The PDK used here is ASAP7 with modified .lib files: the timing, capacitance and power values were changed, while the .lef, .gds and wire RC files are unchanged. All results below are for the modified .lib, and differ from what the original PDK gives.

## config.mk

```make
export PLATFORM = asap7
export DESIGN_NAME = seq_det_prog
export DESIGN_NICKNAME = d
export VERILOG_FILES = /design/src/rtl/seq_det_pkg.sv /design/src/rtl/seq_det_hist.sv /design/src/rtl/seq_det_prog.sv
export SDC_FILE = /design/constraint.sdc
export NUM_CORES = 1
export LEC_CHECK = 0
export BUFFER_PORTS_ARGS = -buffer_cell BUFx2_ASAP7_75t_R
export CAP_MARGIN = 10
export CORE_UTILIZATION = 37
export CORNER = WC
export DETAILED_ROUTE_END_ITERATION = 10
export GPL_TIMING_DRIVEN = 0
export PLACE_DENSITY_LB_ADDON = 0.3
export SETUP_SLACK_MARGIN = 40.0
export SKIP_LAST_GASP = 1
export SYNTH_ARGS = -nofsm -noshare
export SYNTH_HDL_FRONTEND = slang
export SYNTH_SLANG_ARGS = --single-unit
export WC_NLDM_LIB_FILES = /design/modified/asap7sc7p5t_AO_RVT_SS_nldm_211120.lib /design/modified/asap7sc7p5t_INVBUF_RVT_SS_nldm_220122.lib /design/modified/asap7sc7p5t_OA_RVT_SS_nldm_211120.lib /design/modified/asap7sc7p5t_SIMPLE_RVT_SS_nldm_211120.lib /design/modified/asap7sc7p5t_SEQ_RVT_SS_nldm_220123.lib
```

## constraint.sdc

```tcl
# times in ps, capacitances in fF
create_clock -name clk_i -period 590 [get_ports clk_i]
set_clock_uncertainty 20 [all_clocks]
set_input_delay 88.5 -clock clk_i [delete_from_list [all_inputs] [get_ports clk_i]]
set_output_delay 88.5 -clock clk_i [all_outputs]
set_load 10 [all_outputs]
```

## src/rtl/seq_det_pkg.sv

```systemverilog
// Shared types and defaults for the programmable serial sequence detector.
package seq_det_pkg;

    typedef enum logic [1:0] {
        StHunt    = 2'd0,
        StRestart = 2'd1,
        StCfg     = 2'd2
    } state_t;

    localparam logic [7:0]  DefaultPat = 8'b0000_1011;
    localparam int unsigned DefaultLen = 4;

    function automatic logic len_legal(input int unsigned len, input int unsigned max);
        return (len != 0) && (len <= max);
    endfunction

endpackage

```

## src/rtl/seq_det_hist.sv

```systemverilog
// Valid-gated history shift register with a saturating fill counter.
module seq_det_hist #(
    parameter int unsigned MaxLen = 8,
    localparam int unsigned FillW = $clog2(MaxLen + 1)
) (
    input  logic              clk_i,
    input  logic              rst_ni,
    input  logic              valid_i,
    input  logic              bit_i,
    input  logic              clr_i,
    output logic [MaxLen-1:0] hist_nxt_o,
    output logic [FillW-1:0]  fill_nxt_o
);

    logic [MaxLen-1:0] hist_q;
    logic [FillW-1:0]  fill_q;

    // Next values assume the bit is taken; the caller gates them with valid.
    always_comb begin
        hist_nxt_o = (hist_q << 1) | MaxLen'(bit_i);
        fill_nxt_o = (fill_q == FillW'(MaxLen)) ? fill_q : fill_q + FillW'(1);
    end

    always_ff @(posedge clk_i or negedge rst_ni) begin
        if (!rst_ni) begin
            hist_q <= '0;
            fill_q <= '0;
        end else if (clr_i) begin
            hist_q <= '0;
            fill_q <= '0;
        end else if (valid_i) begin
            hist_q <= hist_nxt_o;
            fill_q <= fill_nxt_o;
        end
    end

endmodule

```

## src/rtl/seq_det_prog.sv

```systemverilog
// Programmable serial bit-sequence detector with saturating match counter.
module seq_det_prog
    import seq_det_pkg::*;
#(
    parameter int unsigned        MAX_LEN = 8,
    parameter int unsigned        CNT_W   = 16,
    parameter logic [MAX_LEN-1:0] RST_PAT = MAX_LEN'(DefaultPat),
    parameter int unsigned        RST_LEN = DefaultLen,
    localparam int unsigned       LenW    = $clog2(MAX_LEN + 1)
) (
    input  logic               clk_i,
    input  logic               rst_ni,
    input  logic               in_valid_i,
    input  logic               in_i,
    input  logic               cfg_load_i,
    input  logic [MAX_LEN-1:0] cfg_pat_i,
    input  logic [LenW-1:0]    cfg_len_i,
    input  logic               cfg_overlap_i,
    input  logic               cnt_clr_i,
    output logic               out_o,
    output logic [CNT_W-1:0]   match_cnt_o,
    output logic               cfg_err_o
);

    state_t             state_q;
    logic [MAX_LEN-1:0] pat_q;
    logic [LenW-1:0]    len_q;
    logic               ovl_q;
    logic               out_q;
    logic [CNT_W-1:0]   cnt_q;
    logic               err_q;

    logic [MAX_LEN-1:0] hist_nxt;
    logic [LenW-1:0]    fill_nxt;
    logic [MAX_LEN-1:0] mask;
    logic               load_ok;
    logic               hit;
    logic               fire;
    logic               hist_clr;

    seq_det_hist #(
        .MaxLen (MAX_LEN)
    ) u_hist (
        .clk_i      (clk_i),
        .rst_ni     (rst_ni),
        .valid_i    (in_valid_i),
        .bit_i      (in_i),
        .clr_i      (hist_clr),
        .hist_nxt_o (hist_nxt),
        .fill_nxt_o (fill_nxt)
    );

    always_comb begin
        load_ok = cfg_load_i && len_legal(32'(cfg_len_i), MAX_LEN);
        mask    = '0;
        for (int i = 0; i < MAX_LEN; i++) begin
            mask[i] = (LenW'(i) < len_q);
        end
        hit = in_valid_i && (fill_nxt >= len_q) && (((hist_nxt ^ pat_q) & mask) == '0);

        fire     = 1'b0;
        hist_clr = 1'b0;
        case (state_q)
            StHunt, StRestart: fire = hit && !load_ok;
            StCfg:             hist_clr = 1'b1;
            default:           hist_clr = 1'b1;
        endcase
        // Non-overlapping matches drop the history so matched bits are not reused.
        if (load_ok || (fire && !ovl_q)) begin
            hist_clr = 1'b1;
        end
    end

    always_ff @(posedge clk_i or negedge rst_ni) begin
        if (!rst_ni) begin
            state_q <= StHunt;
            pat_q   <= RST_PAT;
            len_q   <= LenW'(RST_LEN);
            ovl_q   <= 1'b1;
            out_q   <= 1'b0;
            cnt_q   <= '0;
            err_q   <= 1'b0;
        end else begin
            out_q <= fire;

            if (cnt_clr_i) begin
                cnt_q <= CNT_W'(fire);
            end else if (fire && (cnt_q != '1)) begin
                cnt_q <= cnt_q + CNT_W'(1);
            end

            if (cfg_load_i) begin
                err_q <= !load_ok;
            end
            if (load_ok) begin
                pat_q <= cfg_pat_i;
                len_q <= cfg_len_i;
                ovl_q <= cfg_overlap_i;
            end

            if (load_ok) begin
                state_q <= StCfg;
            end else if (fire && !ovl_q) begin
                state_q <= StRestart;
            end else begin
                state_q <= StHunt;
            end
        end
    end

    assign out_o       = out_q;
    assign match_cnt_o = cnt_q;
    assign cfg_err_o   = err_q;

endmodule

```

## asap7_excerpts/config.mk

```make
# Excerpt of asap7/config.mk
# The design's config.mk overrides what is set with ?=.
export DONT_USE_CELLS          = *x1p*_ASAP7* *xp*_ASAP7*
export DONT_USE_CELLS          += SDF* ICG*
export IO_PLACER_H             ?= M4
export IO_PLACER_V             ?= M5
export MIN_ROUTING_LAYER       ?= M2
export MIN_CLK_ROUTING_LAYER   ?= M4
export MAX_ROUTING_LAYER       ?= M7
```

## asap7_excerpts/tech.lef

```lef
# Excerpt of asap7/lef/asap7_tech_1x_201209.lef
LAYER M1
  TYPE ROUTING ;
  DIRECTION VERTICAL ;
  PITCH 0.036 ;
  WIDTH 0.018 ;
END M1
LAYER M2
  TYPE ROUTING ;
  DIRECTION HORIZONTAL ;
  WIDTH 0.018 ;
  PITCH 0.045 0.036 ;
END M2
LAYER M3
  TYPE ROUTING ;
  DIRECTION VERTICAL ;
  PITCH 0.036 ;
  WIDTH 0.018 ;
END M3
LAYER M4
  TYPE ROUTING ;
  DIRECTION HORIZONTAL ;
  PITCH 0.048 ;
  WIDTH 0.024 ;
END M4
LAYER M5
  TYPE ROUTING ;
  DIRECTION VERTICAL ;
  PITCH 0.048 ;
  WIDTH 0.024 ;
END M5
LAYER M6
  TYPE ROUTING ;
  DIRECTION HORIZONTAL ;
  PITCH 0.064 ;
  WIDTH 0.032 ;
END M6
LAYER M7
  TYPE ROUTING ;
  DIRECTION VERTICAL ;
  PITCH 0.064 ;
  WIDTH 0.032 ;
  TYPE ROUTING ;
  DIRECTION VERTICAL ;
END M7
# Excerpt of asap7/lef/asap7sc7p5t_28_R_1x_220121a.lef
SITE asap7sc7p5t
  CLASS CORE ;
  SIZE 0.054 BY 0.270 ;
END asap7sc7p5t
```

## asap7_excerpts/setRC.tcl

```tcl
# Excerpt of asap7/setRC.tcl
# kohm/um and fF/um, for estimates until the routed wires are extracted.
set_layer_rc -layer M2 -resistance 4.62311E-02 -capacitance 1.84542E-01
set_layer_rc -layer M3 -resistance 3.63251E-02 -capacitance 1.53955E-01
set_layer_rc -layer M4 -resistance 2.03083E-02 -capacitance 1.89434E-01
set_layer_rc -layer M5 -resistance 1.93005E-02 -capacitance 1.71593E-01
set_layer_rc -layer M6 -resistance 1.18619E-02 -capacitance 1.76146E-01
set_layer_rc -layer M7 -resistance 1.25311E-02 -capacitance 1.47030E-01
set_wire_rc -signal -resistance 3.23151E-02 -capacitance 1.73323E-01
set_wire_rc -clock -resistance 5.13971E-02 -capacitance 1.44549E-01
```

## asap7_excerpts/modified/cells.lib

```liberty
/* modified .lib: these are not the original PDK's values */
/* Excerpt of the modified library that the flow read. It holds, for a selection of cell families,
   the type with the most total area after synthesis of run 1. Some cells of the worst setup path
   after layout of run 1 are included. Some of that path's arcs have their delay table, with only
   the index points near the path's slews and loads. Where several tables fit an arc's edges, the
   slowest sets its delay; tables that set no delay on this path are left out. Further tables are
   examples, with their first few index points only. Units and nominal conditions, the same in each
   file, are given once. Other cells, attributes and tables are omitted. */
/* /design/modified/asap7sc7p5t_AO_RVT_SS_nldm_211120.lib (modified) */
library (asap7sc7p5t_AO_RVT_SS_nldm_211120) {
  delay_model : table_lookup;
  capacitive_load_unit (1,ff);
  leakage_power_unit : "1pW";
  time_unit : "1ps";
  voltage_unit : "1V";
  input_threshold_pct_fall : 50;
  input_threshold_pct_rise : 50;
  nom_voltage : 0.63;
  output_threshold_pct_fall : 50;
  output_threshold_pct_rise : 50;
  slew_lower_threshold_pct_fall : 10;
  slew_lower_threshold_pct_rise : 10;
  slew_upper_threshold_pct_fall : 90;
  slew_upper_threshold_pct_rise : 90;
  lu_table_template (delay_template_7x7_x1) {
    variable_1 : input_net_transition;
    variable_2 : total_output_net_capacitance;
  }
  power_lut_template (power_template_7x7_x1) {
    variable_1 : input_transition_time;
    variable_2 : total_output_net_capacitance;
  }
  cell (AO21x1_ASAP7_75t_R) {
    area : 0.08748;
    leakage_power () {
      value : 1037.12;
    }
    pin (Y) {
      direction : output;
      function : "(A1 * A2) + (B)";
      timing () {
        related_pin : "A2";
        timing_sense : positive_unate;
        timing_type : combinational;
        cell_rise (delay_template_7x7_x1) {
          index_1 ("20, 40");
          index_2 ("0.72, 1.44");
          values ( \
            "18.4114, 21.6923", \
            "21.9244, 25.2356" \
          );
        }
      }
      internal_power () {
        related_pin : "B";
        when : "(!A1 * !A2)";
        rise_power (power_template_7x7_x1) {
          index_1 ("5, 10, 20");
          index_2 ("0.72, 1.44");
          values ( \
            "0.0668796, 0.0690736", \
            "0.0649423, 0.0672212", \
            "0.0613804, 0.0633968" \
          );
        }
      }
    }
    pin (A1) {
      direction : input;
      capacitance : 0.360154;
      rise_capacitance : 0.360154;
      fall_capacitance : 0.354942;
    }
    pin (A2) {
      direction : input;
      capacitance : 0.369776;
      rise_capacitance : 0.36961;
      fall_capacitance : 0.369776;
    }
    pin (B) {
      direction : input;
      capacitance : 0.370399;
      rise_capacitance : 0.367739;
      fall_capacitance : 0.370399;
    }
  }
}
/* /design/modified/asap7sc7p5t_INVBUF_RVT_SS_nldm_220122.lib (modified) */
library (asap7sc7p5t_INVBUF_RVT_SS_nldm_211120) {
  lu_table_template (delay_template_7x7_x1) {
    variable_1 : input_net_transition;
    variable_2 : total_output_net_capacitance;
  }
  cell (BUFx2_ASAP7_75t_R) {
    area : 0.0729;
    leakage_power () {
      value : 1791.61;
    }
    pin (Y) {
      direction : output;
      function : "A";
    }
    pin (A) {
      direction : input;
      capacitance : 0.460915;
      rise_capacitance : 0.460915;
      fall_capacitance : 0.460801;
    }
  }
  cell (BUFx3_ASAP7_75t_R) {
    area : 0.08748;
    pin (Y) {
      direction : output;
      function : "A";
      timing () {
        related_pin : "A";
        timing_sense : positive_unate;
        timing_type : combinational;
        cell_rise (delay_template_7x7_x1) {
          index_1 ("40, 80");
          index_2 ("2.88, 5.76, 11.52");
          values ( \
            "33.4868, 39.4184, 50.6676", \
            "42.26, 48.3484, 59.6836" \
          );
        }
      }
    }
    pin (A) {
      direction : input;
      capacitance : 0.534813;
      rise_capacitance : 0.534767;
      fall_capacitance : 0.534813;
    }
  }
  cell (INVx1_ASAP7_75t_R) {
    area : 0.04374;
    leakage_power () {
      value : 445.51;
    }
    pin (Y) {
      direction : output;
      function : "!A";
      timing () {
        related_pin : "A";
        timing_sense : negative_unate;
        timing_type : combinational;
        cell_rise (delay_template_7x7_x1) {
          index_1 ("5, 10");
          index_2 ("0.72, 1.44");
          values ( \
            "6.2597, 9.21268", \
            "7.37447, 10.3478" \
          );
        }
      }
    }
    pin (A) {
      direction : input;
      capacitance : 0.630855;
      rise_capacitance : 0.630855;
      fall_capacitance : 0.630142;
    }
  }
}
/* /design/modified/asap7sc7p5t_OA_RVT_SS_nldm_211120.lib (modified) */
library (asap7sc7p5t_OA_RVT_SS_nldm_211120) {
  lu_table_template (delay_template_7x7_x1) {
    variable_1 : input_net_transition;
    variable_2 : total_output_net_capacitance;
  }
  cell (OA211x2_ASAP7_75t_R) {
    area : 0.11664;
    leakage_power () {
      value : 1975.35;
    }
    pin (Y) {
      direction : output;
      function : "(A1 * B * C) + (A2 * B * C)";
      timing () {
        related_pin : "B";
        timing_sense : positive_unate;
        timing_type : combinational;
        when : "(A1 * !A2 * C)";
        cell_rise (delay_template_7x7_x1) {
          index_1 ("20, 40");
          index_2 ("1.44, 2.88");
          values ( \
            "47.6207, 54.8532", \
            "53.3742, 60.5845" \
          );
        }
      }
    }
    pin (A1) {
      direction : input;
      capacitance : 0.484194;
      rise_capacitance : 0.481558;
      fall_capacitance : 0.484194;
    }
    pin (A2) {
      direction : input;
      capacitance : 0.515101;
      rise_capacitance : 0.515101;
      fall_capacitance : 0.51462;
    }
    pin (B) {
      direction : input;
      capacitance : 0.390488;
      rise_capacitance : 0.390488;
      fall_capacitance : 0.38513;
    }
    pin (C) {
      direction : input;
      capacitance : 0.401417;
      rise_capacitance : 0.401417;
      fall_capacitance : 0.394048;
    }
  }
  cell (OA222x2_ASAP7_75t_R) {
    area : 0.17496;
    pin (Y) {
      direction : output;
      function : "(A1 * B1 * C1) + (A1 * B1 * C2) + (A1 * B2 * C1) + (A1 * B2 * C2) + (A2 * B1 * C1) + (A2 * B1 * C2) + (A2 * B2 * C1) + (A2 * B2 * C2)";
      timing () {
        related_pin : "A1";
        timing_sense : positive_unate;
        timing_type : combinational;
        when : "(!A2 * !B1 * B2 * !C1 * C2)";
        cell_rise (delay_template_7x7_x1) {
          index_1 ("10, 20, 40");
          index_2 ("1.44, 2.88, 5.76");
          values ( \
            "53.2736, 61.0206, 73.7538", \
            "56.3499, 64.0809, 76.8537", \
            "63.3236, 71.0521, 83.8849" \
          );
        }
      }
    }
    pin (A1) {
      direction : input;
      capacitance : 0.586037;
      rise_capacitance : 0.585474;
      fall_capacitance : 0.586037;
    }
    pin (A2) {
      direction : input;
      capacitance : 0.538862;
      rise_capacitance : 0.534953;
      fall_capacitance : 0.538862;
    }
    pin (B1) {
      direction : input;
      capacitance : 0.538174;
      rise_capacitance : 0.538174;
      fall_capacitance : 0.533252;
    }
    pin (B2) {
      direction : input;
      capacitance : 0.49182;
      rise_capacitance : 0.49182;
      fall_capacitance : 0.491103;
    }
    pin (C1) {
      direction : input;
      capacitance : 0.541876;
      rise_capacitance : 0.541876;
      fall_capacitance : 0.535915;
    }
    pin (C2) {
      direction : input;
      capacitance : 0.509692;
      rise_capacitance : 0.509692;
      fall_capacitance : 0.508047;
    }
  }
}
/* /design/modified/asap7sc7p5t_SIMPLE_RVT_SS_nldm_211120.lib (modified) */
library (asap7sc7p5t_SIMPLE_RVT_SS_nldm_211120) {
  lu_table_template (delay_template_7x7_x1) {
    variable_1 : input_net_transition;
    variable_2 : total_output_net_capacitance;
  }
  power_lut_template (power_template_7x7_x1) {
    variable_1 : input_transition_time;
    variable_2 : total_output_net_capacitance;
  }
  cell (AND3x1_ASAP7_75t_R) {
    area : 0.08748;
    leakage_power () {
      value : 1085.62;
    }
    pin (Y) {
      direction : output;
      function : "(A * B * C)";
      internal_power () {
        related_pin : "C";
        rise_power (power_template_7x7_x1) {
          index_1 ("5, 10, 20");
          index_2 ("0.72, 1.44, 2.88");
          values ( \
            "0.0686553, 0.0712066, 0.0738299", \
            "0.0670169, 0.0695115, 0.0721321", \
            "0.0647346, 0.0670712, 0.0696356" \
          );
        }
      }
    }
    pin (A) {
      direction : input;
      capacitance : 0.581588;
      rise_capacitance : 0.579869;
      fall_capacitance : 0.581588;
    }
    pin (B) {
      direction : input;
      capacitance : 0.541801;
      rise_capacitance : 0.541801;
      fall_capacitance : 0.532103;
    }
    pin (C) {
      direction : input;
      capacitance : 0.540964;
      rise_capacitance : 0.540964;
      fall_capacitance : 0.529392;
    }
  }
  cell (AND3x2_ASAP7_75t_R) {
    area : 0.10206;
    pin (Y) {
      direction : output;
      function : "(A * B * C)";
      timing () {
        related_pin : "C";
        timing_sense : positive_unate;
        timing_type : combinational;
        cell_rise (delay_template_7x7_x1) {
          index_1 ("5, 10, 20, 40");
          index_2 ("1.44, 2.88");
          values ( \
            "50.5816, 58.6686", \
            "52.09, 60.1734", \
            "54.6174, 62.7252", \
            "59.3548, 67.2802" \
          );
        }
      }
    }
    pin (A) {
      direction : input;
      capacitance : 0.580952;
      rise_capacitance : 0.58077;
      fall_capacitance : 0.580952;
    }
    pin (B) {
      direction : input;
      capacitance : 0.540051;
      rise_capacitance : 0.540051;
      fall_capacitance : 0.529961;
    }
    pin (C) {
      direction : input;
      capacitance : 0.574755;
      rise_capacitance : 0.574755;
      fall_capacitance : 0.563533;
    }
  }
  cell (AND4x2_ASAP7_75t_R) {
    area : 0.11664;
    pin (Y) {
      direction : output;
      function : "(A * B * C * D)";
      timing () {
        related_pin : "C";
        timing_sense : positive_unate;
        timing_type : combinational;
        cell_rise (delay_template_7x7_x1) {
          index_1 ("10, 20, 40");
          index_2 ("2.88, 5.76");
          values ( \
            "73.3799, 88.1075", \
            "75.9434, 90.6836", \
            "80.7679, 95.42" \
          );
        }
      }
    }
    pin (A) {
      direction : input;
      capacitance : 0.585033;
      rise_capacitance : 0.5846;
      fall_capacitance : 0.585033;
    }
    pin (B) {
      direction : input;
      capacitance : 0.540754;
      rise_capacitance : 0.540754;
      fall_capacitance : 0.530646;
    }
    pin (C) {
      direction : input;
      capacitance : 0.536907;
      rise_capacitance : 0.536907;
      fall_capacitance : 0.525837;
    }
    pin (D) {
      direction : input;
      capacitance : 0.55564;
      rise_capacitance : 0.55564;
      fall_capacitance : 0.543313;
    }
  }
  cell (MAJx2_ASAP7_75t_R) {
    area : 0.13122;
    leakage_power () {
      value : 1533.67;
    }
    pin (Y) {
      direction : output;
      function : "(A * B) + (A * C) + (B * C)";
      timing () {
        related_pin : "A";
        timing_sense : positive_unate;
        timing_type : combinational;
        cell_rise (delay_template_7x7_x1) {
          index_1 ("5, 10, 20");
          index_2 ("1.44, 2.88, 5.76");
          values ( \
            "26.6364, 31.5836, 40.1507", \
            "27.9177, 32.8511, 41.4286", \
            "30.6033, 35.5259, 44.0871" \
          );
        }
      }
    }
    pin (A) {
      direction : input;
      capacitance : 0.550321;
      rise_capacitance : 0.550038;
      fall_capacitance : 0.550321;
    }
    pin (B) {
      direction : input;
      capacitance : 1.03577;
      rise_capacitance : 1.02745;
      fall_capacitance : 1.03577;
    }
    pin (C) {
      direction : input;
      capacitance : 0.873795;
      rise_capacitance : 0.873795;
      fall_capacitance : 0.872105;
    }
  }
  cell (NAND2x1_ASAP7_75t_R) {
    area : 0.08748;
    leakage_power () {
      value : 938.308;
    }
    pin (Y) {
      direction : output;
      function : "(!A) + (!B)";
      timing () {
        related_pin : "A";
        timing_sense : negative_unate;
        timing_type : combinational;
        cell_rise (delay_template_7x7_x1) {
          index_1 ("5, 10, 20");
          index_2 ("0.72, 1.44");
          values ( \
            "9.66157, 12.7251", \
            "10.7228, 13.8127", \
            "13.0062, 16.0773" \
          );
        }
      }
    }
    pin (A) {
      direction : input;
      capacitance : 0.860156;
      rise_capacitance : 0.860156;
      fall_capacitance : 0.829951;
    }
    pin (B) {
      direction : input;
      capacitance : 0.859733;
      rise_capacitance : 0.859647;
      fall_capacitance : 0.859733;
    }
  }
  cell (NOR2x1_ASAP7_75t_R) {
    area : 0.08748;
    leakage_power () {
      value : 770.942;
    }
    pin (Y) {
      direction : output;
      function : "(!A * !B)";
      timing () {
        related_pin : "A";
        timing_sense : negative_unate;
        timing_type : combinational;
        cell_rise (delay_template_7x7_x1) {
          index_1 ("5, 10");
          index_2 ("0.72, 1.44, 2.88");
          values ( \
            "9.4824, 12.6445, 18.8996", \
            "10.5922, 13.7778, 20.0586" \
          );
        }
      }
    }
    pin (A) {
      direction : input;
      capacitance : 0.789772;
      rise_capacitance : 0.766997;
      fall_capacitance : 0.789772;
    }
    pin (B) {
      direction : input;
      capacitance : 0.802749;
      rise_capacitance : 0.802749;
      fall_capacitance : 0.801302;
    }
  }
  cell (OR3x1_ASAP7_75t_R) {
    area : 0.08748;
    leakage_power () {
      value : 901.305;
    }
    pin (Y) {
      direction : output;
      function : "(A) + (B) + (C)";
      timing () {
        related_pin : "A";
        timing_sense : positive_unate;
        timing_type : combinational;
        cell_rise (delay_template_7x7_x1) {
          index_1 ("5, 10, 20");
          index_2 ("0.72, 1.44");
          values ( \
            "14.6306, 18.3371", \
            "15.957, 19.6816", \
            "18.6021, 22.307" \
          );
        }
      }
    }
    pin (A) {
      direction : input;
      capacitance : 0.532704;
      rise_capacitance : 0.532704;
      fall_capacitance : 0.531986;
    }
    pin (B) {
      direction : input;
      capacitance : 0.495576;
      rise_capacitance : 0.48918;
      fall_capacitance : 0.495576;
    }
    pin (C) {
      direction : input;
      capacitance : 0.496081;
      rise_capacitance : 0.487415;
      fall_capacitance : 0.496081;
    }
  }
  cell (TIEHIx1_ASAP7_75t_R) {
    area : 0.04374;
    leakage_power () {
      value : 1.03824;
    }
    pin (H) {
      direction : output;
      function : "1";
    }
  }
  cell (XNOR2x2_ASAP7_75t_R) {
    area : 0.16038;
    leakage_power () {
      value : 3411.16;
    }
    pin (Y) {
      direction : output;
      function : "(A * B) + (!A * !B)";
      timing () {
        related_pin : "A";
        timing_sense : positive_unate;
        timing_type : combinational;
        when : "B";
        cell_rise (delay_template_7x7_x1) {
          index_1 ("5, 10, 20");
          index_2 ("1.44, 2.88, 5.76");
          values ( \
            "22.8804, 27.103, 34.3989", \
            "23.8299, 28.054, 35.3506", \
            "25.7014, 29.9178, 37.2166" \
          );
        }
      }
    }
    pin (A) {
      direction : input;
      capacitance : 0.748819;
      rise_capacitance : 0.748143;
      fall_capacitance : 0.748819;
    }
    pin (B) {
      direction : input;
      capacitance : 0.712797;
      rise_capacitance : 0.712797;
      fall_capacitance : 0.642128;
    }
  }
}
/* /design/modified/asap7sc7p5t_SEQ_RVT_SS_nldm_220123.lib (modified) */
library (asap7sc7p5t_SEQ_RVT_SS_nldm_220123) {
  lu_table_template (delay_template_7x7) {
    variable_1 : input_net_transition;
    variable_2 : total_output_net_capacitance;
  }
  power_lut_template (passive_power_template_7x1) {
    variable_1 : input_transition_time;
  }
  cell (DFFASRHQNx1_ASAP7_75t_R) {
    area : 0.37908;
    leakage_power () {
      value : 3003.29;
    }
    pin (QN) {
      direction : output;
      function : "IQN";
      timing () {
        related_pin : "CLK";
        timing_sense : non_unate;
        timing_type : rising_edge;
        cell_rise (delay_template_7x7) {
          index_1 ("40, 80");
          index_2 ("1.44, 2.88, 5.76, 11.52");
          values ( \
            "62.4303, 71.1906, 85.6999, 110.955", \
            "69.5149, 78.2769, 92.7862, 118.035" \
          );
        }
      }
    }
    pin (CLK) {
      direction : input;
      capacitance : 0.451341;
      rise_capacitance : 0.451341;
      fall_capacitance : 0.450732;
      internal_power () {
        when : "(!D * !RESETN * !SETN * !QN)";
        rise_power (passive_power_template_7x1) {
          index_1 ("5, 10");
          values ( \
            "0.26958, 0.267584" \
          );
        }
      }
    }
    pin (D) {
      direction : input;
      capacitance : 0.548923;
      rise_capacitance : 0.548923;
      fall_capacitance : 0.542561;
    }
    pin (RESETN) {
      direction : input;
      capacitance : 0.732186;
      rise_capacitance : 0.732186;
      fall_capacitance : 0.729109;
    }
    pin (SETN) {
      direction : input;
      capacitance : 1.06747;
      rise_capacitance : 1.06747;
      fall_capacitance : 1.06694;
    }
    ff (IQN,IQNN) {
      clear : "!SETN";
      clocked_on : "CLK";
      next_state : "!D";
      preset : "!RESETN";
    }
  }
}
```

(results with the modified .lib)
=== The excerpt's cells in the synthesized netlist of run 1 ===
{| class="wikitable"
|+ Instances and area
! cell type !! number !! total area (um^2)
|-
| DFFASRHQNx1 || 43 || 16.300
|-
| AO21x1 || 35 || 3.062
|-
| AND3x1 || 22 || 1.925
|-
| NOR2x1 || 21 || 1.837
|-
| BUFx2 || 24 || 1.750
|-
| NAND2x1 || 19 || 1.662
|-
| XNOR2x2 || 8 || 1.283
|-
| INVx1 || 28 || 1.225
|-
| OA211x2 || 7 || 0.816
|-
| OR3x1 || 4 || 0.350
|-
| OA222x2 || 1 || 0.175
|-
| MAJx2 || 1 || 0.131
|-
| AND4x2 || 1 || 0.117
|-
| AND3x2 || 1 || 0.102
|-
| BUFx3 || 1 || 0.087
|-
| TIEHIx1 || 1 || 0.044
|-
| types not in the excerpt (16) || 53 || 6.328
|-
| total || 270 || 37.194
|}

=== Worst setup path after layout of run 1, arc by arc ===
Extracted parasitics: loads include the wires, and delays are computed at the effective capacitance, not at the whole load.

* Kind: register to register
* Launch clock arrival: 70.5 ps

{| class="wikitable"
|+ Arc by arc
! cell type !! timing arc !! edges !! wire delay to the input (ps) !! slew at the input (ps) !! load capacitance (fF) !! cell delay (ps)
|-
| DFFASRHQNx1 || CLK -> QN || rise -> rise || 0.0 || 53.0 || 4.75 || 82.5
|-
| AND3x1 || C -> Y || rise -> rise || 0.6 || 59.6 || 0.65 || 53.2
|-
| OA222x2 || A1 -> Y || rise -> rise || 0.0 || 23.9 || 0.53 || 52.8
|-
| OA211x2 || B -> Y || rise -> rise || 0.0 || 20.4 || 1.43 || 47.6
|-
| AND4x2 || C -> Y || rise -> rise || 0.2 || 24.8 || 4.64 || 85.7
|-
| BUFx3 || A -> Y || rise -> rise || 0.3 || 61.7 || 7.99 || 48.2
|-
| AND3x1 || C -> Y || rise -> rise || 1.1 || 41.1 || 1.46 || 57.8
|-
| AO21x1 || A2 -> Y || rise -> rise || 0.1 || 37.1 || 0.66 || 21.1
|-
| AND3x2 || C -> Y || rise -> rise || 0.1 || 10.9 || 0.74 || 48.4
|}

* Data arrival time: 570.6 ps
* Data required time: 625.7 ps
* Path slack: 55.1 ps

(results with the modified .lib)
==> run_summary.xml, run 1 <==
<?xml version="1.0" encoding="UTF-8"?>
<metrics>
  <group name="critical_path">
    <metric name="critPathKind" unit="">reg2reg</metric>
    <metric name="crit_path_end_kind" unit="">flop</metric>
    <metric name="timing.critical_path.fanout_max" unit="">10</metric>
    <metric name="timing.critical_path.required" unit="ps">626</metric>
    <metric name="arrival" unit="ps">571</metric>
    <metric name="cp-start-kind" unit="">flop</metric>
  </group>
  <group name="logic_synthesis">
    <metric name="synth-main-ff-cell" unit="">DFFASRHQNx1_ASAP7_75t_R</metric>
    <metric name="yosysMostFrequentCell" unit="">DFFASRHQNx1_ASAP7_75t_R</metric>
    <metric name="synth_seq_cells" unit="">43</metric>
    <metric name="synth_top_area_share" unit="%">43.8</metric>
    <metric name="number_of_distinct_standard_cells_referenced_by_the_synthesized_netlist" unit="">32</metric>
    <metric name="syn-cell-area" unit="um^2">37.2</metric>
    <metric name="synthTopCellsByArea" unit="">DFFASRHQNx1_ASAP7_75t_R 44%, AO21x1_ASAP7_75t_R 8.2%, AND3x1_ASAP7_75t_R 5.2%</metric>
    <metric name="post-synth-top-area-cell" unit="">DFFASRHQNx1_ASAP7_75t_R</metric>
    <metric name="post_synth_inst_count" unit="">270</metric>
    <metric name="yosys_warnings" unit="">1</metric>
    <metric name="synth_sequential_area_ratio" unit="%">43.8</metric>
    <metric name="syn-mean-instance-area" unit="um^2">0.138</metric>
    <metric name="yosys-top-cells-count" unit="">43 x DFFASRHQNx1_ASAP7_75t_R, 35 x AO21x1_ASAP7_75t_R, 28 x INVx1_ASAP7_75t_R</metric>
    <metric name="asyncSetResetFlopFracSynth" unit="%">100</metric>
  </group>
  <group name="timing">
    <metric name="rsz0062_at_grt" unit="">no</metric>
    <metric name="final.min_clock_period" unit="ps">535</metric>
    <metric name="worst-slew-pin-transition" unit="ps">288</metric>
    <metric name="hold_violations" unit="">0</metric>
    <metric name="fin_tns_setup" unit="ps">0</metric>
    <metric name="fmax" unit="MHz">1870</metric>
    <metric name="fin_crit_sh" unit="%">90.7</metric>
    <metric name="finalSetupViolCount" unit="">0</metric>
    <metric name="max_slew_margin" unit="%">9.97</metric>
    <metric name="maxSlewViolCount" unit="">0</metric>
  </group>
  <group name="job">
    <metric name="cap_violations" unit="">0</metric>
  </group>
  <group name="clock_tree">
    <metric name="cts-root-buf" unit="">BUFx2_ASAP7_75t_R</metric>
    <metric name="max-clock-path-buffers" unit="">2</metric>
    <metric name="clock-sinks" unit="">43</metric>
    <metric name="number_of_cells_upsized_or_downsized_after_cts" unit="">0</metric>
    <metric name="cts-hold-fix-buffers" unit="">0</metric>
    <metric name="cts-buffers-inserted" unit="">5</metric>
    <metric name="worst_skew_pair.late_latency" unit="ps">74</metric>
    <metric name="worst_setup_hold_path_clk_slew" unit="ps">60</metric>
    <metric name="cts_post_setup_buffers_inserted" unit="">0</metric>
    <metric name="tritoncts" unit="">done</metric>
    <metric name="ctsHtreeMaxLevel" unit="">2</metric>
  </group>
  <group name="grt">
    <metric name="pin_count_of_the_biggest_net_entering_global_routing" unit="">44</metric>
    <metric name="grt_pass1_wl" unit="mm">1.18</metric>
    <metric name="globalRoute.totalOverflow" unit="">0</metric>
    <metric name="grt_util_m2" unit="%">13.9</metric>
    <metric name="grt_use_m3" unit="%">12.3</metric>
    <metric name="gr-usage-all-layers" unit="%">6.08</metric>
    <metric name="grt-busiest-layer" unit="">M2</metric>
    <metric name="via_count_of_the_first_global_routing_pass" unit="">2490</metric>
    <metric name="grt.m4_usage" unit="%">1.66</metric>
  </group>
  <group name="pwr">
    <metric name="vdd_ir_drop_max" unit="V">0.00101</metric>
    <metric name="p_leak" unit="nW">338</metric>
    <metric name="power-per-cell-area" unit="mW/mm^2">3530</metric>
  </group>
  <group name="layout">
    <metric name="area_growth_syn_to_layout" unit="%">19.1</metric>
    <metric name="antenna_diode_count" unit="">0</metric>
    <metric name="fin_util" unit="%">45.6</metric>
    <metric name="layout-drive-gt1-share" unit="%">33.0</metric>
    <metric name="nets" unit="">374</metric>
  </group>
  <group name="detailed_routing">
    <metric name="first_pass_iters" unit="">3</metric>
    <metric name="vias_per_cell" unit="">6.12</metric>
    <metric name="antenna_left" unit="">0</metric>
    <metric name="drt_wl_total" unit="um">696</metric>
    <metric name="drc" unit="">0</metric>
    <metric name="detail_route.wirelength.m2" unit="um">283</metric>
    <metric name="routed_wire_length_per_instance" unit="um">1.63</metric>
    <metric name="detailroute.wirelength.m3" unit="um">347</metric>
    <metric name="dr_wl_m4" unit="um">45</metric>
    <metric name="vias" unit="">2613</metric>
    <metric name="drt_first_iter_violations" unit="">72</metric>
  </group>
  <group name="floorplanning">
    <metric name="die_area" unit="um^2">145</metric>
    <metric name="num_io_pins" unit="">37</metric>
    <metric name="die_h" unit="um">12.0</metric>
    <metric name="std_cell_rows" unit="">36</metric>
    <metric name="start_util" unit="%">38.3</metric>
    <metric name="fp.coreArea" unit="um^2">97.1</metric>
    <metric name="floorplan.die.width" unit="um">12.0</metric>
  </group>
  <group name="outcome">
    <metric name="status" unit="">finished clean</metric>
  </group>
  <group name="place">
    <metric name="routabilityCongestion" unit="">0.519</metric>
    <metric name="port_buffers" unit="">35</metric>
    <metric name="dp_hpwl" unit="um">521</metric>
  </group>
  <group name="hold_path">
    <metric name="hold_class" unit="">in2reg</metric>
  </group>
</metrics>
==> worst max-delay path, stage by stage (launching register included) <==
cell and delay [ps]:
DFFASRHQNx1_ASAP7_75t_R 83, AND3x1_ASAP7_75t_R 53, OA222x2_ASAP7_75t_R 53, OA211x2_ASAP7_75t_R 48, AND4x2_ASAP7_75t_R 86, BUFx3_ASAP7_75t_R 48
AND3x1_ASAP7_75t_R 58, AO21x1_ASAP7_75t_R 21, AND3x2_ASAP7_75t_R 48
==> cells by family (layout without fill, tap and decap cells) <==
| kind of cell | count (synthesis) | count (layout) | share of synthesized area [%] |
|---|---|---|---|
| AO/OA/AOI/OAI | 60 | 60 | 16.3 |
| XOR/XNOR | 13 | 13 | 5.61 |
| adder cells (fa/ha/maj) | 1 | 1 | 0.353 |
| buffers and inverters | 55 | 98 | 9.02 |
| flip-flops | 43 | 43 | 43.8 |
| other | 1 | 43 | 0.118 |
| AND/OR/NAND/NOR | 97 | 97 | 24.8 |
==> state kept, by name (all words and copies together), names as in the netlist <==
signal / flops
ovl_q: 1
pat_q: 8
len_q: 4
u_hist.fill_q: 4
cfg_err_o: 1
out_o: 1
state_q: 1
match_cnt_o: 16
u_hist.hist_q: 7
==> final cells by class <==
class / instances / area [um^2]
repair buffers: 36 / 2.64
inverters: 28 / 1.22
clock inverters: 1 / 0.0729
flip-flops and latches: 43 / 16.3
plain buffers: 27 / 2.13
tie cells: 43 / 1.88
fillers: 521 / 52.8
clock buffers: 6 / 0.437
multi-input cells: 171 / 17.5
well taps: 72 / 2.10
==> per-stage QoR <==
stage | power (mW) | instances | instance area (um^2) | setup slack [ps] | hold slack (ps)
final | 0.156 | 427 | 44.3 | 55.1 | 17.8
after floorplan | 0.117 | 312 | 39.0 | 85.3 | 28.2
after global routing | 0.162 | 427 | 44.3 | 43.8 | 18.5
after CTS | 0.156 | 426 | 44.2 | 53.1 | 18.9
after global placement | 0.126 | 419 | 43.7 | 40.4 | 30.7
after detailed placement | 0.127 | 419 | 43.7 | 40.0 | 32.7
==> layer usage <==
| layer | share of wire (%) | up-vias |
|---|---|---|
| M2 | 41 | 1459 |
| M5 | 2.9 | 0 |
| M1 | - | 1015 |
| M7 | 0 | - |
| M4 | 6.5 | 22 |
| M3 | 50 | 117 |
| M6 | 0 | 0 |
==> layout by cell type, fill, tap and decap left out <==
cell type / count
OAI21x1_ASAP7_75t_R: 2
AND4x1_ASAP7_75t_R: 7
OR3x1_ASAP7_75t_R: 4
NAND3x1_ASAP7_75t_R: 3
AND5x1_ASAP7_75t_R: 1
AND3x2_ASAP7_75t_R: 1
TIEHIx1_ASAP7_75t_R: 43
AO21x1_ASAP7_75t_R: 35
OR4x1_ASAP7_75t_R: 2
AO222x2_ASAP7_75t_R: 1
AOI21x1_ASAP7_75t_R: 5
AND4x2_ASAP7_75t_R: 1
AOI221x1_ASAP7_75t_R: 1
AND2x2_ASAP7_75t_R: 11
INVx1_ASAP7_75t_R: 28
OA211x2_ASAP7_75t_R: 7
NOR2x1_ASAP7_75t_R: 21
XNOR2x2_ASAP7_75t_R: 8
INVx3_ASAP7_75t_R: 1
NAND2x1_ASAP7_75t_R: 19
MAJx2_ASAP7_75t_R: 1
BUFx6f_ASAP7_75t_R: 2
OA21x2_ASAP7_75t_R: 8
BUFx2_ASAP7_75t_R: 65
BUFx3_ASAP7_75t_R: 2
OR2x2_ASAP7_75t_R: 2
AND3x1_ASAP7_75t_R: 22
AND5x2_ASAP7_75t_R: 1
NOR3x1_ASAP7_75t_R: 1
DFFASRHQNx1_ASAP7_75t_R: 43
XOR2x2_ASAP7_75t_R: 5
OA222x2_ASAP7_75t_R: 1
OR5x1_ASAP7_75t_R: 1
==> final timing paths <==
| kind | start | to | slack (ps) | cells after the start |
|---|---|---|---|---|
| max | len_q[2] | match_cnt_o[5] | 55 | 8 |
| min | cnt_clr_i | match_cnt_o[8] | 18 | 3 |
| max reg2reg | len_q[2] | match_cnt_o[5] | 55 | 8 |
| min reg2reg | match_cnt_o[11] | match_cnt_o[11] | 31 | 1 |
| max in group asynchronous | rst_ni | len_q[2] | 389 | 1 |
| min in group asynchronous | rst_ni | pat_q[5] | 62 | 1 |
==> power by group <==
part           switching, mW  internal [mW]  total, mW
Clock                 0.0219        0.00915     0.0310
Combinational         0.0261         0.0271     0.0535
Sequential           0.00533         0.0665     0.0719
Total                 0.0533          0.103      0.156
Note: power is estimated with default switching activity, not from simulation.
==> inputs of run 2 (changes only) <==
- ABC_CLOCK_PERIOD_IN_PS: unset -> 590
- BUFFER_PORTS_ARGS: -buffer_cell BUFx2_ASAP7_75t_R -> unset
- DONT_BUFFER_PORTS: unset -> 1
(results with the modified .lib)
==> run_summary.xml, run 2 (synthesized netlist as in run 1, its figures left out) <==
<?xml version="1.0" encoding="UTF-8"?>
<metrics>
  <group name="timing">
    <metric name="fin_tns_setup" unit="ps">0</metric>
    <metric name="fmax" unit="MHz">1860</metric>
    <metric name="worst-slew-pin-transition" unit="ps">122</metric>
    <metric name="max_slew_margin" unit="%">62.0</metric>
    <metric name="fin_crit_sh" unit="%">91.1</metric>
    <metric name="rsz0062_at_grt" unit="">no</metric>
    <metric name="finalHoldWorstSlack" unit="ps">5.82</metric>
    <metric name="maxSlewViolCount" unit="">0</metric>
    <metric name="finalSetupViolCount" unit="">0</metric>
    <metric name="timing.final.ws_setup" unit="ps">52.3</metric>
    <metric name="final.min_clock_period" unit="ps">538</metric>
    <metric name="hold_violations" unit="">0</metric>
  </group>
  <group name="place">
    <metric name="placed_cells" unit="">384</metric>
    <metric name="postPlaceCellArea" unit="um^2">41.1</metric>
    <metric name="dp_hpwl" unit="um">510</metric>
    <metric name="routabilityCongestion" unit="">0.513</metric>
    <metric name="post-place-ws" unit="ps">60.7</metric>
    <metric name="port_buffers" unit="">0</metric>
  </group>
  <group name="floorplanning">
    <metric name="start_util" unit="%">38.3</metric>
    <metric name="die_h" unit="um">12.0</metric>
    <metric name="num_io_pins" unit="">37</metric>
    <metric name="die_area" unit="um^2">145</metric>
    <metric name="fp.coreArea" unit="um^2">97.1</metric>
    <metric name="std_cell_rows" unit="">36</metric>
    <metric name="floorplan.die.width" unit="um">12.0</metric>
  </group>
  <group name="critical_path">
    <metric name="cp-start-kind" unit="">flop</metric>
    <metric name="critPathKind" unit="">reg2reg</metric>
    <metric name="timing.critical_path.fanout_max" unit="">8</metric>
    <metric name="crit_path_end_kind" unit="">flop</metric>
    <metric name="arrival" unit="ps">576</metric>
    <metric name="timing.critical_path.required" unit="ps">628</metric>
  </group>
  <group name="layout">
    <metric name="largest_register_ff_count" unit="">16</metric>
    <metric name="most-common-layout-cells" unit="">43 x DFFASRHQNx1_ASAP7_75t_R, 43 x TIEHIx1_ASAP7_75t_R, 35 x AO21x1_ASAP7_75t_R</metric>
    <metric name="fin_util" unit="%">43.5</metric>
    <metric name="finalInstanceArea" unit="um^2">42.3</metric>
    <metric name="layout.cells.non_filler" unit="">398</metric>
    <metric name="antenna_diode_count" unit="">0</metric>
    <metric name="layout-drive-gt1-share" unit="%">27.0</metric>
    <metric name="nets" unit="">344</metric>
    <metric name="area_growth_syn_to_layout" unit="%">13.7</metric>
  </group>
  <group name="detailed_routing">
    <metric name="drt_wl_total" unit="um">703</metric>
    <metric name="routed_wire_length_per_instance" unit="um">1.77</metric>
    <metric name="dr_wl_m4" unit="um">52</metric>
    <metric name="antenna_left" unit="">0</metric>
    <metric name="drt_first_iter_violations" unit="">58</metric>
    <metric name="detailroute.wirelength.m3" unit="um">343</metric>
    <metric name="vias" unit="">2541</metric>
    <metric name="drc" unit="">0</metric>
    <metric name="dr.max_layer_used" unit="">M5</metric>
    <metric name="vias_per_cell" unit="">6.38</metric>
    <metric name="detail_route.wirelength.m2" unit="um">279</metric>
    <metric name="first_pass_iters" unit="">2</metric>
  </group>
  <group name="clock_tree">
    <metric name="cts-root-buf" unit="">BUFx2_ASAP7_75t_R</metric>
    <metric name="cts-buffers-inserted" unit="">5</metric>
    <metric name="cts-hold-fix-buffers" unit="">4</metric>
    <metric name="tritoncts" unit="">done</metric>
    <metric name="worst_setup_hold_path_clk_slew" unit="ps">68</metric>
    <metric name="ctsHtreeMaxLevel" unit="">2</metric>
    <metric name="clock-sinks" unit="">43</metric>
    <metric name="max-clock-path-buffers" unit="">2</metric>
    <metric name="worst_skew_pair.late_latency" unit="ps">77</metric>
    <metric name="cts_post_setup_buffers_inserted" unit="">0</metric>
  </group>
  <group name="job">
    <metric name="cap_violations" unit="">0</metric>
  </group>
  <group name="pwr">
    <metric name="seq_power_share" unit="%">45.4</metric>
    <metric name="cell_internal_pwr" unit="uW">102</metric>
    <metric name="share_comb_of_total_power" unit="%">32.5</metric>
    <metric name="power_switching_share" unit="%">35.6</metric>
    <metric name="power" unit="uW">158</metric>
    <metric name="p_leak" unit="nW">293</metric>
    <metric name="net-switching-power" unit="uW">56.3</metric>
    <metric name="power.clock.fraction" unit="%">22.0</metric>
    <metric name="vdd_ir_drop_max" unit="V">0.00102</metric>
    <metric name="power-per-cell-area" unit="mW/mm^2">3740</metric>
  </group>
  <group name="grt">
    <metric name="gr-usage-all-layers" unit="%">5.93</metric>
    <metric name="grt_pass1_wl" unit="mm">1.14</metric>
    <metric name="globalRoute.totalOverflow" unit="">0</metric>
    <metric name="pin_count_of_the_biggest_net_entering_global_routing" unit="">44</metric>
    <metric name="via_count_of_the_first_global_routing_pass" unit="">2366</metric>
  </group>
  <group name="hold_path">
    <metric name="hold_class" unit="">in2reg</metric>
  </group>
  <group name="outcome">
    <metric name="status" unit="">finished clean</metric>
  </group>
</metrics>
## run 2: cell types whose count changed in the layout (fill, tap and decap cells not counted), sizes merged
cell	change
BUF	-31
INV	+2
## run 2: layout make-up
cell class | instances | area, um^2
plain buffers | 27 | 2.13
clock buffers | 5 | 0.365
clock inverters | 3 | 0.277
fillers | 522 | 54.8
inverters | 28 | 1.22
multi-input cells | 171 | 17.5
flip-flops and latches | 43 | 16.3
well taps | 72 | 2.10
tie cells | 43 | 1.88
repair buffers | 6 | 0.510
## run 2: critical path, cell delays in order (launching register included)
cell	delay (ps)
DFFASRHQNx1_ASAP7_75t_R	85
AND3x1_ASAP7_75t_R	54
OA222x2_ASAP7_75t_R	53
OA211x2_ASAP7_75t_R	48
AND4x2_ASAP7_75t_R	84
AND5x2_ASAP7_75t_R	89
AND3x1_ASAP7_75t_R	50
OA21x2_ASAP7_75t_R	37
## run 2: worst paths after layout
check	startpoint	to	slack [ps]	cells past startpoint
max	len_q[2]	match_cnt_o[14]	52	7
min	cnt_clr_i	match_cnt_o[8]	6	3
max reg2reg	len_q[2]	match_cnt_o[14]	52	7
min reg2reg	cfg_err_o	cfg_err_o	30	1
max in group asynchronous	rst_ni	ovl_q	473	2
min in group asynchronous	rst_ni	pat_q[5]	21	2
## run 2: power by group through the flow
stage	clock [mW]	sequential [mW]	combinational (mW)
after global placement	0	0.0738	0.0488
after floorplan	0	0.0728	0.0446
after CTS	0.0357	0.0719	0.0513
final	0.0349	0.0719	0.0515
after global routing	0.0373	0.0724	0.0542
after detailed placement	0	0.0738	0.0492
## run 2: per-layer routing
layer	global-route usage, %	vias to the layer above
M1	-	956
M2	13.5	1434
M3	11.9	127
M4	1.68	24
M5	1.88	0
M6	0	0
M7	0	-
==> inputs of run 3 (changes only) <==
- PLACE_DENSITY_LB_ADDON: 0.3 -> 0.2
(results with the modified .lib)
==> run_summary.xml, run 3 (synthesized netlist as in run 1, its figures left out) <==
<?xml version="1.0" encoding="UTF-8"?>
<metrics>
  <group name="layout">
    <metric name="area_growth_syn_to_layout" unit="%">13.5</metric>
    <metric name="fin_util" unit="%">43.5</metric>
    <metric name="antenna_diode_count" unit="">0</metric>
    <metric name="finalInstanceArea" unit="um^2">42.2</metric>
    <metric name="register_area" unit="um^2">16.3</metric>
    <metric name="layout-drive-gt1-share" unit="%">27.0</metric>
    <metric name="multiInputGateArea" unit="um^2">17.5</metric>
    <metric name="most-common-layout-cells" unit="">43 x DFFASRHQNx1_ASAP7_75t_R, 43 x TIEHIx1_ASAP7_75t_R, 35 x AO21x1_ASAP7_75t_R</metric>
    <metric name="nets" unit="">344</metric>
    <metric name="fill_cells" unit="">541</metric>
    <metric name="largest_register_ff_count" unit="">16</metric>
  </group>
  <group name="timing">
    <metric name="finalSetupViolCount" unit="">0</metric>
    <metric name="worst-slew-pin-transition" unit="ps">124</metric>
    <metric name="max_slew_margin" unit="%">61.1</metric>
    <metric name="maxSlewViolCount" unit="">0</metric>
    <metric name="rsz0062_at_grt" unit="">no</metric>
    <metric name="fin_crit_sh" unit="%">90.5</metric>
    <metric name="fmax" unit="MHz">1870</metric>
    <metric name="fin_tns_setup" unit="ps">0</metric>
    <metric name="finalHoldWorstSlack" unit="ps">6.32</metric>
    <metric name="timing.final.ws_setup" unit="ps">55.8</metric>
    <metric name="final.min_clock_period" unit="ps">534</metric>
    <metric name="hold_violations" unit="">0</metric>
  </group>
  <group name="detailed_routing">
    <metric name="vias" unit="">2478</metric>
    <metric name="dr.max_layer_used" unit="">M5</metric>
    <metric name="dr_wl_m4" unit="um">49</metric>
    <metric name="drt_wl_total" unit="um">701</metric>
    <metric name="drt_first_iter_violations" unit="">62</metric>
    <metric name="routed_wire_length_per_instance" unit="um">1.76</metric>
    <metric name="vias_per_cell" unit="">6.23</metric>
    <metric name="detailroute.wirelength.m3" unit="um">331</metric>
    <metric name="antenna_left" unit="">0</metric>
    <metric name="detail_route.wirelength.m2" unit="um">291</metric>
    <metric name="first_pass_iters" unit="">3</metric>
    <metric name="drc" unit="">0</metric>
  </group>
  <group name="floorplanning">
    <metric name="std_cell_rows" unit="">36</metric>
    <metric name="start_util" unit="%">38.3</metric>
    <metric name="die_area" unit="um^2">145</metric>
    <metric name="num_io_pins" unit="">37</metric>
    <metric name="floorplan.die.width" unit="um">12.0</metric>
    <metric name="die_h" unit="um">12.0</metric>
    <metric name="fp.coreArea" unit="um^2">97.1</metric>
  </group>
  <group name="clock_tree">
    <metric name="cts-root-buf" unit="">BUFx2_ASAP7_75t_R</metric>
    <metric name="worst_skew_pair.late_latency" unit="ps">73</metric>
    <metric name="ctsHtreeMaxLevel" unit="">2</metric>
    <metric name="clock-sinks" unit="">43</metric>
    <metric name="max-clock-path-buffers" unit="">2</metric>
    <metric name="tritoncts" unit="">done</metric>
    <metric name="cts-buffers-inserted" unit="">5</metric>
    <metric name="worst_setup_hold_path_clk_slew" unit="ps">58</metric>
  </group>
  <group name="pwr">
    <metric name="vdd_ir_drop_max" unit="V">0.000966</metric>
    <metric name="p_leak" unit="nW">293</metric>
    <metric name="power-per-cell-area" unit="mW/mm^2">3660</metric>
  </group>
  <group name="place">
    <metric name="post-place-ws" unit="ps">57.1</metric>
    <metric name="routabilityCongestion" unit="">0.545</metric>
    <metric name="dp_hpwl" unit="um">509</metric>
    <metric name="port_buffers" unit="">0</metric>
    <metric name="postPlaceCellArea" unit="um^2">41.1</metric>
  </group>
  <group name="critical_path">
    <metric name="setup.reg_to_reg.worst_slack" unit="ps">56</metric>
    <metric name="cp-start-kind" unit="">flop</metric>
    <metric name="arrival" unit="ps">570</metric>
    <metric name="critical-path-slowest-cell" unit="">AND4x2_ASAP7_75t_R</metric>
    <metric name="timing.critical_path.buf_inv" unit="">2</metric>
    <metric name="critical_path.reg2reg.startpoint" unit="">len_q[1]</metric>
    <metric name="critPathMostFrequentCell" unit="">AND3x1_ASAP7_75t_R</metric>
    <metric name="timing.critical_path.fanout_max" unit="">10</metric>
    <metric name="max_stage_delay" unit="ps">86</metric>
    <metric name="critPathKind" unit="">reg2reg</metric>
    <metric name="rr_endpoint" unit="">match_cnt_o[5]</metric>
    <metric name="crit_path_end_kind" unit="">flop</metric>
    <metric name="timing.critical_path.required" unit="ps">626</metric>
    <metric name="crit_path_cell_trace" unit="">BUFx6f, AND3x1, OA222x2, OA211x2, AND4x2, BUFx3, AND3x1, AO21x1, AND3x2</metric>
    <metric name="worstRegToRegCells" unit="">9</metric>
    <metric name="critical_path.top_delay_family" unit="">simple AND/OR/NAND/NOR gates</metric>
  </group>
  <group name="grt">
    <metric name="grt_pass1_wl" unit="mm">1.12</metric>
    <metric name="globalRoute.totalOverflow" unit="">0</metric>
    <metric name="pin_count_of_the_biggest_net_entering_global_routing" unit="">44</metric>
    <metric name="via_count_of_the_first_global_routing_pass" unit="">2301</metric>
    <metric name="gr-usage-all-layers" unit="%">5.93</metric>
  </group>
  <group name="outcome">
    <metric name="status" unit="">finished clean</metric>
  </group>
  <group name="hold_path">
    <metric name="hold_class" unit="">in2async</metric>
  </group>
  <group name="job">
    <metric name="cap_violations" unit="">0</metric>
  </group>
</metrics>
==> run 3: layout make-up <==
class | count | share of cell area [%]
Sequential cell | 43 | 38.6
Tie cell | 43 | 4.45
Tap cell | 72 | 4.97
Clock inverter | 3 | 0.414
Timing Repair Buffer | 6 | 1.31
Clock buffer | 5 | 0.863
Inverter | 28 | 2.90
Buffer | 27 | 5.04
Multi-Input combinational cell | 171 | 41.4
==> run 3: worst reg2reg max path: stages, from the launching register on <==
cell and delay [ps]:
DFFASRHQNx1_ASAP7_75t_R 63, BUFx6f_ASAP7_75t_R 27, AND3x1_ASAP7_75t_R 44, OA222x2_ASAP7_75t_R 52, OA211x2_ASAP7_75t_R 48, AND4x2_ASAP7_75t_R 86
BUFx3_ASAP7_75t_R 49, AND3x1_ASAP7_75t_R 59, AO21x1_ASAP7_75t_R 22, AND3x2_ASAP7_75t_R 48
==> run 3: per-layer routing <==
metal / vias up / GRT usage, %
M1: 956 / -
M2: 1377 / 14.0
M3: 113 / 11.2
M4: 32 / 1.85
M5: 0 / 2.05
M6: 0 / 0
M7: - / 0
==> run 3: what timing repair did <==
item | in CTS | in global routing
hold endpoints to repair | 47 | 1
endpoints found under the setup margin | 0 | 1
hold buffers | 4 | 1
setup buffers | 0 | 1
==> run 3: how the worst max path moves through the flow <==
stage | from | end | slack (ps) | cells past startpoint
detailed placement | len_q[2] | match_cnt_o[5] | 57 | 8
floorplan | len_q[1] | match_cnt_o[14] | 85 | 8
CTS | len_q[2] | match_cnt_o[5] | 54 | 8
finish | len_q[1] | match_cnt_o[5] | 56 | 9
global route | len_q[1] | match_cnt_o[5] | 44 | 9
global placement | len_q[2] | match_cnt_o[5] | 59 | 8
==> run 3: metrics by stage <==
step	power, mW	cells
detailed placement	0.123	384
finish	0.155	398
floorplan	0.117	312
CTS	0.155	396
global placement	0.123	384
global route	0.160	398
==> run 3: power breakdown <==
group	switching [mW]	internal, mW	leakage [nW]
clock	0.0228	0.00827	5.82
sequential	0.00528	0.0664	65.5
combinational	0.0255	0.0260	221
total	0.0536	0.101	293
